**config.mk**
```make
export PLATFORM = asap7
export DESIGN_NAME = counter_xn_flat
export DESIGN_NICKNAME = d
export VERILOG_FILES = /design/src/rtl/counter_xn_pkg.sv /design/src/rtl/counter_xn_if.sv /design/src/rtl/counter_xn_ch.sv /design/src/rtl/counter_xn.sv /design/src/flat_wrapper.sv
export SDC_FILE = /design/constraint.sdc
export NUM_CORES = 1
export LEC_CHECK = 0
export ABC_AREA = 1
export BUFFER_PORTS_ARGS = -buffer_cell BUFx3_ASAP7_75t_R
export CAP_MARGIN = 20
export CORE_UTILIZATION = 59
export CORNER = TC
export DETAILED_ROUTE_END_ITERATION = 10
export PLACE_DENSITY = 0.9
export SLEW_MARGIN = 40
export SYNTH_ARGS = -nofsm -noshare
export SYNTH_HDL_FRONTEND = slang
export SYNTH_HIERARCHICAL = 1
export SYNTH_MINIMUM_KEEP_SIZE = 0
export SYNTH_SLANG_ARGS = --single-unit
```
**constraint.sdc**
```tcl
# times in ps, capacitances in fF
create_clock -name clk -period 490 [get_ports clk]
set_clock_uncertainty 20 [all_clocks]
set_input_delay 24.5 -clock clk [delete_from_list [all_inputs] [get_ports clk]]
set_output_delay 24.5 -clock clk [all_outputs]
set_load 5 [all_outputs]
```
**src/rtl/counter_xn_pkg.sv**
```systemverilog
// Shared definitions for counter_xn: channel mode encodings, ctrl register bit
// positions and the channel-index width helper.
package counter_xn_pkg;

  typedef enum logic [1:0] {
    MODE_ONESHOT  = 2'b00,
    MODE_PERIODIC = 2'b01,
    MODE_SQUARE   = 2'b10,
    MODE_RSVD     = 2'b11
  } mode_e;

  localparam int unsigned CTRL_EN      = 0;
  localparam int unsigned CTRL_MODE_LO = 1;
  localparam int unsigned CTRL_MODE_HI = 2;
  localparam int unsigned CTRL_IE      = 3;
  localparam int unsigned CTRL_CLR     = 4;
  localparam int unsigned CTRL_PSC_LO  = 8;

  // A single-channel build still needs a one-bit channel field.
  function automatic int ch_w(input int nch);
    return (nch > 1) ? $clog2(nch) : 1;
  endfunction

endpackage

```
**src/rtl/counter_xn_if.sv**
```systemverilog
// MIO bus view of the counter block: write strobe, register/channel select,
// write data, readback channel select and the registered readback count.
interface counter_xn_if
  import counter_xn_pkg::*;
#(
  parameter int NCH = 3,
  parameter int CW  = 32
);
  localparam int CHW = ch_w(NCH);

  logic           counter_we;
  logic [CHW:0]   counter_sel;
  logic [31:0]    counter_val;
  logic [CHW-1:0] rd_ch;
  logic [CW-1:0]  counter_out;

  modport master (
    output counter_we, counter_sel, counter_val, rd_ch,
    input  counter_out
  );

  modport slave (
    input  counter_we, counter_sel, counter_val, rd_ch,
    output counter_out
  );
endinterface

```
**src/rtl/counter_xn_ch.sv**
```systemverilog
// One down-counter channel: tick edge detect, optional prescaler, count/reload,
// done output and sticky flag. Prescaler present only with COUNTER_XN_PRESCALE_EN.
module counter_xn_ch
  import counter_xn_pkg::*;
#(
  parameter int CW  = 32,
  parameter int PSW = 8
) (
  input  logic          clk,
  input  logic          rst,
  input  logic          tick_i,
  input  logic          wr_reload_i,
  input  logic          wr_ctrl_i,
  input  logic [31:0]   val_i,
  output logic [CW-1:0] count_o,
  output logic          done_o,
  output logic          irq_o
);

  logic          tq_q;
  logic [CW-1:0] count_q, count_d;
  logic [CW-1:0] reload_q, reload_d;
  logic          en_q, en_d;
  logic          ie_q, ie_d;
  logic          flag_q, flag_d;
  logic          done_q, done_d;
  mode_e         mode_q, mode_d;
  logic          edge_s;
  logic          tick_eff;
  logic          unused_val;

  assign edge_s     = tick_i & ~tq_q;
  assign unused_val = ^{val_i, {PSW{1'b0}}};

`ifdef COUNTER_XN_PRESCALE_EN
  logic [PSW-1:0] psc_q, psc_d;
  logic [PSW-1:0] pval_q, pval_d;

  always_comb begin
    psc_d    = psc_q;
    pval_d   = pval_q;
    tick_eff = 1'b0;
    if (wr_reload_i) begin
      psc_d = '0;
    end else if (wr_ctrl_i) begin
      pval_d = val_i[CTRL_PSC_LO +: PSW];
      if (pval_d != pval_q) psc_d = '0;
    end else if (edge_s && en_q && (mode_q != MODE_RSVD)) begin
      if (psc_q == pval_q) begin
        psc_d    = '0;
        tick_eff = 1'b1;
      end else begin
        psc_d = psc_q + 1'b1;
      end
    end
  end

  always_ff @(posedge clk) begin
    if (rst) begin
      psc_q  <= '0;
      pval_q <= '0;
    end else begin
      psc_q  <= psc_d;
      pval_q <= pval_d;
    end
  end
`else
  assign tick_eff = edge_s & en_q & (mode_q != MODE_RSVD) & ~(wr_reload_i | wr_ctrl_i);
`endif

  // Bus writes take priority over a same-cycle tick, which is then lost.
  always_comb begin
    count_d  = count_q;
    reload_d = reload_q;
    en_d     = en_q;
    mode_d   = mode_q;
    ie_d     = ie_q;
    flag_d   = flag_q;
    done_d   = (mode_q == MODE_PERIODIC) ? 1'b0 : done_q;
    if (wr_reload_i) begin
      reload_d = val_i[CW-1:0];
      count_d  = val_i[CW-1:0];
      done_d   = 1'b0;
      flag_d   = 1'b0;
    end else if (wr_ctrl_i) begin
      en_d   = val_i[CTRL_EN];
      mode_d = mode_e'(val_i[CTRL_MODE_HI:CTRL_MODE_LO]);
      ie_d   = val_i[CTRL_IE];
      if (val_i[CTRL_CLR]) flag_d = 1'b0;
    end else if (tick_eff && (count_q != '0) && (reload_q != '0)) begin
      if (count_q == CW'(1)) begin
        flag_d = 1'b1;
        case (mode_q)
          MODE_ONESHOT: begin
            count_d = '0;
            done_d  = 1'b1;
          end
          MODE_PERIODIC: begin
            count_d = reload_q;
            done_d  = 1'b1;
          end
          MODE_SQUARE: begin
            count_d = reload_q;
            done_d  = ~done_q;
          end
          default: ;
        endcase
      end else begin
        count_d = count_q - 1'b1;
      end
    end
  end

  always_ff @(posedge clk) begin
    if (rst) begin
      tq_q     <= 1'b0;
      count_q  <= '0;
      reload_q <= '0;
      en_q     <= 1'b0;
      mode_q   <= MODE_ONESHOT;
      ie_q     <= 1'b0;
      flag_q   <= 1'b0;
      done_q   <= 1'b0;
    end else begin
      tq_q     <= tick_i;
      count_q  <= count_d;
      reload_q <= reload_d;
      en_q     <= en_d;
      mode_q   <= mode_d;
      ie_q     <= ie_d;
      flag_q   <= flag_d;
      done_q   <= done_d;
    end
  end

  assign count_o = count_q;
  assign done_o  = done_q & (mode_q != MODE_RSVD);
  assign irq_o   = flag_q & ie_q;

endmodule

```
**src/rtl/counter_xn.sv**
```systemverilog
// NCH-channel down-counter timer behind the MIO bus: select decode, channel
// array, registered readback mux and combined irq. Option: COUNTER_XN_PRESCALE_EN.
module counter_xn
  import counter_xn_pkg::*;
#(
  parameter int NCH = 3,
  parameter int CW  = 32,
  parameter int PSW = 8
) (
  input  logic             clk,
  input  logic             rst,
  input  logic [NCH-1:0]   tick_in,
  counter_xn_if.slave      bus,
  output logic [NCH-1:0]   counter_done,
  output logic             irq
);

  localparam int CHW = ch_w(NCH);

  logic [CHW-1:0] wch;
  logic           wsel_ctrl;
  logic [CW-1:0]  count_s [NCH];
  logic [NCH-1:0] irq_s;
  logic [CW-1:0]  out_q, out_d;

  assign wch       = bus.counter_sel[CHW-1:0];
  assign wsel_ctrl = bus.counter_sel[CHW];

  // Indices at or above NCH match no instance, so such writes fall away.
  for (genvar g = 0; g < NCH; g++) begin : g_ch
    logic hit;
    assign hit = bus.counter_we && (wch == CHW'(g));

    counter_xn_ch #(
      .CW  (CW),
      .PSW (PSW)
    ) u_ch (
      .clk         (clk),
      .rst         (rst),
      .tick_i      (tick_in[g]),
      .wr_reload_i (hit & ~wsel_ctrl),
      .wr_ctrl_i   (hit & wsel_ctrl),
      .val_i       (bus.counter_val),
      .count_o     (count_s[g]),
      .done_o      (counter_done[g]),
      .irq_o       (irq_s[g])
    );
  end

  always_comb begin
    out_d = '0;
    for (int i = 0; i < NCH; i++) begin
      if (bus.rd_ch == CHW'(i)) out_d = count_s[i];
    end
  end

  always_ff @(posedge clk) begin
    if (rst) out_q <= '0;
    else     out_q <= out_d;
  end

  assign bus.counter_out = out_q;
  assign irq             = |irq_s;

endmodule

```
**src/flat_wrapper.sv**
```systemverilog
// flat-port wrapper written by rule: the top's interface ports become plain ports
module counter_xn_flat import counter_xn_pkg::*;
#(
  parameter int NCH = 3,
  parameter int CW  = 32,
  parameter int PSW = 8
)
  (clk, rst, tick_in, counter_done, irq, bus_counter_we, bus_counter_sel, bus_counter_val, bus_rd_ch, bus_counter_out);
  counter_xn_if #(.NCH(NCH), .CW(CW)) bus_i ();
  input  logic clk;
  input  logic rst;
  input  logic [NCH-1:0] tick_in;
  output logic [NCH-1:0] counter_done;
  output logic irq;
  input wire logic [$bits(bus_i.counter_we)-1:0] bus_counter_we;
  input wire logic [$bits(bus_i.counter_sel)-1:0] bus_counter_sel;
  input wire logic [$bits(bus_i.counter_val)-1:0] bus_counter_val;
  input wire logic [$bits(bus_i.rd_ch)-1:0] bus_rd_ch;
  output wire logic [$bits(bus_i.counter_out)-1:0] bus_counter_out;
  assign bus_i.counter_we = bus_counter_we;
  assign bus_i.counter_sel = bus_counter_sel;
  assign bus_i.counter_val = bus_counter_val;
  assign bus_i.rd_ch = bus_rd_ch;
  assign bus_counter_out = bus_i.counter_out;
  counter_xn #(.NCH(NCH), .CW(CW), .PSW(PSW)) u_core (.clk(clk), .rst(rst), .tick_in(tick_in), .bus(bus_i), .counter_done(counter_done), .irq(irq));
endmodule
```
==> results of run 1 <==
## sequential cells by signal (all words and copies together) (netlist names)
register,cells
u_core/bus.counter_out,32
u_core/g_ch.u_ch/count_o,96
u_core/g_ch.u_ch/done_q,3
u_core/g_ch.u_ch/en_q,3
u_core/g_ch.u_ch/flag_q,3
u_core/g_ch.u_ch/ie_q,3
u_core/g_ch.u_ch/mode_q,6
u_core/g_ch.u_ch/reload_q,96
u_core/g_ch.u_ch/tq_q,3
## layer usage
metal  part of all wire (%)  wire, um  track usage (%)
M4                       15       975             3.67
M6                    0.089         6                0
M3                       50      3380             31.2
M7                        0         0           0.0208
M2                       33      2200             34.0
M5                      2.4       161             2.52
## layout by cell type (no fill, tap or decap), types with 19 or more instances in the layout
master,count
BUFx3,107
AO21x1,62
BUFx2,229
NAND2x1,271
NOR2x2,20
INVx1,383
AND3x1,22
NAND3x1,72
OR3x1,33
BUFx8,28
OAI21x1,107
AOI21x1,188
AO22x1,59
XOR2x2,69
AOI211x1,21
AND2x2,103
DFFHQNx1,245
NOR3x1,83
NAND2x2,19
NOR2x1,307
## metrics by stage
stage	instance area [sq um]	instances	util (%)	power [W]
3_3_place_gp	269	2411	60.2	0.00125
5_1_grt	295	2697	66.1	0.00183
2_1_floorplan	267	2259	-	0.00120
4_1_cts	294	2691	65.8	0.00178
3_5_place_dp	270	2415	60.4	0.00126
6_report	295	2697	66.1	0.00179
## area by class of cell
type,instances,area (sq um)
Fill cell,2002,152
Tap cell,156,4.55
Inverter,398,17.7
Multi-Input combinational cell,1500,165
Sequential cell,245,71.4
Clock buffer,50,7.42
Timing Repair Buffer,344,28.5
Clock inverter,4,0.292
## cells in the mapped netlist (62+ instances only)
master,instances
AOI21x1,188
DFFHQNx1,245
AND2x2,103
NOR3x1,83
OAI21x1,107
NAND3x1,72
INVx1,386
BUFx2,67
XOR2x2,69
NOR2x1,307
NAND2x1,271
AO21x1,62
## final timing paths
check                                                              startpoint                                       endpoint  slack (ps)  cells after the start
worst min register to register  u_core/g_ch[2].u_ch/reload_q[20]$_SDFFE_PP0P_  u_core/g_ch[2].u_ch/reload_q[20]$_SDFFE_PP0P_          41                      1
worst max-delay path             u_core/g_ch[0].u_ch/count_o[13]$_SDFFE_PP0P_    u_core/g_ch[0].u_ch/count_o[7]$_SDFFE_PP0P_          71                     12
worst max register to register   u_core/g_ch[0].u_ch/count_o[13]$_SDFFE_PP0P_    u_core/g_ch[0].u_ch/count_o[7]$_SDFFE_PP0P_          71                     12
worst min-delay path                                      bus_counter_val[21]  u_core/g_ch[2].u_ch/reload_q[21]$_SDFFE_PP0P_           5                      6
## cell families after synthesis
logic type                after synthesis  share of synthesized area (%)
DFF                                   245                           26.8
and+or+nand+nor                       952                           36.6
xor gates and xnor gates               70                           4.21
AOI/OAI and AO/OA                     478                           21.1
buffers and inverters                 514                           11.3
## critical path: cells and delay by family (launching register included)
kind            cells  cell delay [ps]
simple gates        6              137
flops               1               81
compound gates      2               38
buf+inv             4              120
## where the power goes
group / internal [W] / switching [W]
Clock: 0.000279 / 0.000228
Sequential: 0.000624 / 0.0000256
Combinational: 0.000255 / 0.000378
Total: 0.00116 / 0.000632
==> impl_metrics.tcl, run 1 <==
set metrics [dict create \
    outcome "finished, final reports clean" \
    rsz0062_at_grt "no" \
    cts_buffers 30 \
    nets 2562 \
    die_y_um 23.3 \
    start_kind "flip-flop" \
    ant_nets 0 \
    drt-wirelength-per-cell_um 2.49 \
    cts_tree "built" \
    port_buffers 78 \
    leakagePower_nw 259 \
    finalHoldViolations 0 \
    grt_pass1_wl_um 10000 \
    clkSinkCount 245 \
    yosysWarnings 36 \
    min_path_type "in2reg" \
    yosys.area.top_type "DFFHQNx1" \
    cpPeakStageDelay_ps 81 \
    syn2layout_area_growth_pct 10.6 \
    tns_ps 0 \
    drt_iter0_drc 351 \
    synthArstFlopShare_pct 0 \
    holdWs_ps 4.72 \
    clk_pin_slew_ps 16 \
    rows 78 \
    detail_route.vias_per_cell 7.46 \
    path_common_cell "NOR2x1" \
    h-tree-depth 1 \
    syn-num-nets 2302 \
    cts-root-buf "BUFx4" \
    die_w_um 23.3 \
    drive_above_1_share_pct 25.9 \
    crit_type "reg2reg" \
    gp_congestion 0.630 \
    drt_wl_total_um 6720 \
    fin_ws_ps 70.7 \
    worst_slew_pin_slew_ps 193 \
    diodes 0 \
    crit_slowest_cell "DFFHQNx1" \
    pre_cts_slack_ps 92.9 \
    fp.dieArea_sq_um 541 \
    route.detailed.drc 0 \
    powerDensity_nw_per_um2 6070 \
    grt_pass1_vias 18400 \
    critPathMaxFanout 34 \
    clock_path_buffers 3 \
    grt.total_usage_pct 14.7 \
    fin_crit_sh_pct 85.6 \
    grt_remaining_overflow 0 \
    crit_chain "NAND2x1 -> NOR2x1 -> NAND2x2 -> NOR2x1 -> AND2x4 -> INVx3 -> AOI21x1 -> BUFx3 -> AOI211x1 -> BUFx2 -> NOR2x1 -> BUFx2" \
    io_pins 79 \
    syn_area_per_cell_sq_um 0.118 \
    cts_resized 0 \
    vdd_drop_max_uv 3640 \
    final_max_slew_viol_count 0 \
    synth-seq-area-share_pct 26.8 \
    start_util_pct 59.7 \
    postCtsSetupBuffers 0 \
    grt_max_degree 65 \
    synth_top_area_share_pct 26.8 \
    coreArea_sq_um 447 \
    cts_hold_repair.buffers 222 \
    place_hpwl_um 4790 \
    arrival_ps 491 \
    drv_cap 0 \
    vias 20100 \
    synthFlopType "DFFHQNx1" \
    yosys.cell_types.count 34 \
    firstDrtPassIters 5 \
    fin_crit_ps 419 \
    synthCells 2259 \
    required_ps 562 \
    relSlewSlack_pct 39.7 \
    setup_viol 0 \
    synth_area_leaders "DFFHQNx1, NOR2x1, NAND2x1" \
    synth_seq_cells 245 \
    insertion_delay_ps 106 \
    max_freq_mhz 2390 \
    end_kind "flip-flop" \
    syn_area_sq_um 267 \
]
Note: power is estimated with default switching activity, not from simulation.
==> inputs of run 2 (changes only) <==
--- a/config.mk
+++ b/config.mk
@@ -10,6 +10,7 @@
 export CAP_MARGIN = 20
 export CORE_UTILIZATION = 59
 export CORNER = TC
+export CTS_BUF_LIST = BUFx2_ASAP7_75t_R BUFx4_ASAP7_75t_R BUFx8_ASAP7_75t_R
 export DETAILED_ROUTE_END_ITERATION = 10
 export PLACE_DENSITY = 0.9
 export SLEW_MARGIN = 40
==> run 2 against run 1 <==
Net effect:
- critical endpoint is now u_core/g_ch[0].u_ch/count_o[6]$_SDFFE_PP0P_
- sequential power about the same
- clock power grew 4.5%
- highest routed layer unchanged
- via count decreased by 0.21%
- register-to-register slack is essentially flat
- power increased by 1.4%
- clock-buffer cell count down 2
- die area unchanged
- largest cell class unchanged
==> impl_metrics.tcl, run 2 (synthesis results as in run 1) <==
set metrics [dict create \
    outcome "finished, final reports clean" \
    firstDrtPassIters 4 \
    drive_above_1_share_pct 26.0 \
    die_w_um 23.3 \
    grt.total_usage_pct 14.8 \
    min_path_type "in2reg" \
    drv_cap 0 \
    place_hpwl_um 4790 \
    final_cells 2699 \
    worst_slew_pin_slew_ps 187 \
    drt-wirelength-per-cell_um 2.49 \
    total_power_w 0.00182 \
    clock_path_buffers 3 \
    clkSinkCount 245 \
    clk_pin_slew_ps 16 \
    gp_congestion 0.630 \
    vias 20100 \
    fp.dieArea_sq_um 541 \
    insertion_delay_ps 107 \
    coreArea_sq_um 447 \
    ant_nets 0 \
    rsz0062_at_grt "no" \
    drt_wl_total_um 6710 \
    fin_crit_ps 418 \
    max_freq_mhz 2390 \
    start_util_pct 59.7 \
    syn2layout_area_growth_pct 10.7 \
    cts_resized 0 \
    fin_ws_ps 71.5 \
    start_kind "flip-flop" \
    cts_tree "built" \
    finalHoldViolations 0 \
    crit_type "reg2reg" \
    route.detailed.drc 0 \
    critPathMaxFanout 34 \
    grt_pass1_wl_um 10000 \
    grt_remaining_overflow 0 \
    layout_common_cells "INVx1, NOR2x1, NAND2x1, DFFHQNx1, BUFx2" \
    leakagePower_nw 259 \
    fin_crit_sh_pct 85.4 \
    grt_pass1_vias 18300 \
    vdd_drop_max_uv 4030 \
    required_ps 563 \
    arrival_ps 492 \
    tns_ps 0 \
    detail_route.vias_per_cell 7.44 \
    io_pins 79 \
    end_kind "flip-flop" \
    cts_buffers 30 \
    cts-root-buf "BUFx4" \
    h-tree-depth 1 \
    nets 2564 \
    relSlewSlack_pct 41.6 \
    postCtsSetupBuffers 0 \
    port_buffers 78 \
    powerDensity_nw_per_um2 6140 \
    drt_iter0_drc 358 \
    fillers 2001 \
    pre_cts_slack_ps 92.9 \
    die_y_um 23.3 \
    setup_viol 0 \
    placedCellCount 2415 \
    final_max_slew_viol_count 0 \
    rows 78 \
    grt_max_degree 65 \
    final_common_cell "INVx1" \
    diodes 0 \
]
-- run 2: cell count changes in the layout (fill, tap and decap cells not counted) --
cell,previous run,this run
BUFx4f,13,0
BUFx8,28,41
BUFx2,229,232
BUFx16f,5,3
INVx2,11,13
BUFx10,2,1
-- run 2: critical path, cell delays in order, from the launching register on --
cell and delay (ps):
DFFHQNx1 81, NAND2x1 27, NOR2x1 31, NAND2x2 23, NOR2x1 21, AND2x4 25, INVx3 8, AOI21x1 11
BUFx3 66, AOI211x1 27, BUFx2 27, NOR2x1 10, BUFx2 18
-- run 2: through the flow --
stage / util (%) / instance area, sq um / hold WS, ps
after CTS: 65.9 / 295 / 0.290
after detailed placement: 60.4 / 270 / 28.5
after global routing: 66.1 / 295 / 0.495
after floorplan: - / 267 / 11.5
final: 66.1 / 295 / 2.76
after global placement: 60.2 / 269 / 28.3
-- run 2: layout make-up --
| class | count | area [sq um] | area share (%) |
|---|---|---|---|
| clock inverter | 6 | 0.408 | 0.138 |
| inverter | 398 | 17.7 | 5.99 |
| timing repair buffer | 346 | 28.3 | 9.59 |
| tap | 156 | 4.55 | 1.54 |
| clock buffer | 48 | 7.77 | 2.63 |
| sequential | 245 | 71.4 | 24.2 |
| multi-input combinational | 1500 | 165 | 55.9 |
-- run 2: per-layer routing --
| layer | wire length (um) | GRT usage [%] | vias up |
|---|---|---|---|
| M1 | - | - | 7635 |
| M2 | 2210 | 34.2 | 10700 |
| M3 | 3320 | 31.1 | 1623 |
| M4 | 988 | 3.57 | 159 |
| M5 | 199 | 2.78 | 2 |
| M6 | 2 | 0 | 0 |
| M7 | 0 | 0.0208 | - |
-- run 2: where the power goes --
group / switching, W / leakage (nW) / internal, W / total [W]
clock: 0.000228 / 10.8 / 0.000303 / 0.000531
combinational: 0.000378 / 194 / 0.000257 / 0.000635
sequential: 0.0000257 / 54.0 / 0.000624 / 0.000649
total: 0.000632 / 259 / 0.00118 / 0.00182
-- run 2: worst paths after layout --
check / from / end / slack (ps) / depth (start not counted)
hold / removal: bus_counter_val[21] / u_core/g_ch[2].u_ch/reload_q[21]$_SDFFE_PP0P_ / 3 / 6
setup / recovery: u_core/g_ch[0].u_ch/count_o[13]$_SDFFE_PP0P_ / u_core/g_ch[0].u_ch/count_o[6]$_SDFFE_PP0P_ / 72 / 12
setup reg to reg: u_core/g_ch[0].u_ch/count_o[13]$_SDFFE_PP0P_ / u_core/g_ch[0].u_ch/count_o[6]$_SDFFE_PP0P_ / 72 / 12
hold reg to reg: u_core/g_ch[2].u_ch/reload_q[20]$_SDFFE_PP0P_ / u_core/g_ch[2].u_ch/reload_q[20]$_SDFFE_PP0P_ / 41 / 1
-- run 2: timing repair --
item,4_1_cts,5_1_grt
endpoints found under the setup margin,0,0
endpoints found under the hold margin,243,4
hold buffers,225,3
==> inputs of run 3 (changes only) <==
--- a/config.mk
+++ b/config.mk
@@ -8,11 +8,11 @@
 export ABC_AREA = 1
 export BUFFER_PORTS_ARGS = -buffer_cell BUFx3_ASAP7_75t_R
 export CAP_MARGIN = 20
-export CORE_UTILIZATION = 59
+export CORE_UTILIZATION = 35
 export CORNER = TC
 export CTS_BUF_LIST = BUFx2_ASAP7_75t_R BUFx4_ASAP7_75t_R BUFx8_ASAP7_75t_R
 export DETAILED_ROUTE_END_ITERATION = 10
-export PLACE_DENSITY = 0.9
+export PLACE_DENSITY = 0.65
 export SLEW_MARGIN = 40
 export SYNTH_ARGS = -nofsm -noshare
 export SYNTH_HDL_FRONTEND = slang
==> constraint.sdc (replaced) <==
# times in ps, capacitances in fF
create_clock -name clk -period 340 [get_ports clk]
set_clock_uncertainty 20 [all_clocks]
set_input_delay 17 -clock clk [delete_from_list [all_inputs] [get_ports clk]]
set_output_delay 17 -clock clk [all_outputs]
set_load 5 [all_outputs]
==> run 3 against run 2 <==
Net effect:
- final area up 2.7%
- non-clock buffer count is 34 higher
- clock power up 54%
- via count is 0.48% lower
- utilization fell by 26 points
- maximum frequency increased by 26%
- power rose by 49%
==> impl_metrics.tcl, run 3 (synthesis results as in run 1) <==
set metrics [dict create \
    outcome "finished, final reports clean" \
    start_kind "flip-flop" \
    fp.dieArea_sq_um 877 \
    finalHoldViolations 0 \
    tns_ps 0 \
    syn2layout_area_growth_pct 13.7 \
    max_freq_mhz 3020 \
    placed_cell_area_sq_um 284 \
    diodes 0 \
    grt_remaining_overflow 0 \
    leakagePower_nw 273 \
    final_util_pct 40.4 \
    total_power_w 0.00270 \
    setup_viol 0 \
    drive_above_1_share_pct 27.1 \
    clkSinkCount 245 \
    holdWs_ps 2.84 \
    clock_path_buffers 3 \
    fin_crit_ps 332 \
    cts_buffers 35 \
    coreArea_sq_um 751 \
    ant_nets 0 \
    cts-root-buf "BUFx8" \
    wl_m2_um 2890 \
    relSlewSlack_pct 42.2 \
    port_buffers 78 \
    layout_common_cells "INVx1, NOR2x1, NAND2x1, DFFHQNx1, BUFx3" \
    vdd_drop_max_uv 3070 \
    crit_type "reg2reg" \
    worst_slew_pin_slew_ps 185 \
    cts_tree "built" \
    drt-wirelength-per-cell_um 2.54 \
    drt_iter0_drc 312 \
    start_util_pct 35.5 \
    fin_crit_sh_pct 97.5 \
    end_kind "flip-flop" \
    required_ps 399 \
    grt.total_usage_pct 9.90 \
    hold_depth 5 \
    place_hpwl_um 5410 \
    vias 20000 \
    final_max_slew_viol_count 0 \
    final_area_sq_um 303 \
    h-tree-depth 2 \
    die_w_um 29.6 \
    rows 101 \
    gp_congestion 0.611 \
    grt_max_degree 65 \
    min_path_type "in2reg" \
    clk_pin_slew_ps 16 \
    grt_pass1_wl_um 10600 \
    nets 2603 \
    drt_wl_total_um 7200 \
    postCtsSetupBuffers 0 \
    arrival_ps 391 \
    critPathMaxFanout 10 \
    rsz0062_at_grt "no" \
    route.detailed.drc 0 \
    detail_route.vias_per_cell 7.04 \
    drv_cap 0 \
    insertion_delay_ps 84 \
    final_common_cell "INVx1" \
    powerDensity_nw_per_um2 8910 \
    io_pins 79 \
    grt_pass1_vias 18000 \
    die_y_um 29.6 \
    ff2ff_path_depth 11 \
    firstDrtPassIters 4 \
    m4_length_um 791 \
    routed-wl-m3_um 3360 \
]
==> run 3: where the power goes <==
| part | switching (W) | total, W | leakage [nW] | internal, W |
|---|---|---|---|---|
| clock network | 0.000336 | 0.000820 | 11.9 | 0.000483 |
| logic | 0.000562 | 0.000955 | 207 | 0.000393 |
| registers | 0.0000260 | 0.000928 | 54.0 | 0.000902 |
| total | 0.000924 | 0.00270 | 273 | 0.00178 |
==> run 3: layout make-up <==
type / count / area [sq um]
fill: 3532 / 448
tap: 253 / 7.38
multi-input combinational: 1500 / 165
clock inverter: 6 / 0.394
sequential: 245 / 71.4
timing repair buffer: 380 / 32.5
clock buffer: 54 / 8.63
inverter: 398 / 17.7
==> run 3: metrics by stage <==
stage	std cells	setup slack, ps
global placement	2631	17.6
detailed placement	2631	14.3
floorplan	2259	-36.7
global route	2836	0.398
CTS	2836	9.15
finish	2836	8.49
==> run 3: per-layer routing <==
| metal | up-vias | global-route usage [%] | share of wire [%] |
|---|---|---|---|
| M1 | 7713 | - | - |
| M2 | 11000 | 24.6 | 40 |
| M3 | 1196 | 19.3 | 47 |
| M4 | 104 | 2.64 | 11 |
| M5 | 2 | 1.65 | 2.1 |
| M6 | 0 | 0 | 0.028 |
| M7 | - | 0 | 0 |
==> run 3: path summary, 6_finish.rpt <==
| path | from | end | slack, ps |
|---|---|---|---|
| setup / recovery | u_core/g_ch[0].u_ch/count_o[12]$_SDFFE_PP0P_ | u_core/g_ch[0].u_ch/count_o[5]$_SDFFE_PP0P_ | 8 |
| hold / removal | bus_counter_val[22] | u_core/g_ch[2].u_ch/reload_q[22]$_SDFFE_PP0P_ | 3 |
| setup reg to reg | u_core/g_ch[0].u_ch/count_o[12]$_SDFFE_PP0P_ | u_core/g_ch[0].u_ch/count_o[5]$_SDFFE_PP0P_ | 8 |
| hold reg to reg | u_core/g_ch[2].u_ch/reload_q[24]$_SDFFE_PP0P_ | u_core/g_ch[2].u_ch/reload_q[24]$_SDFFE_PP0P_ | 40 |
==> run 3: critical path, stage by stage, from the launching register on <==
cell and delay, ps:
DFFHQNx1 61, NAND2x1 28, NOR2x1 27, NAND2x2 18
BUFx3 25, NOR2x2 20, BUFx4f 33, NAND3x1 22
AOI21x1 14, AOI211x1 18, BUFx2 24, NOR2x1 9
==> run 3: timing repair <==
item | CTS | global route
endpoints found under the hold margin | 230 | 0
resized for setup | 0 | 2
hold buffers | 145 | 0
setup endpoints to repair | 0 | 14
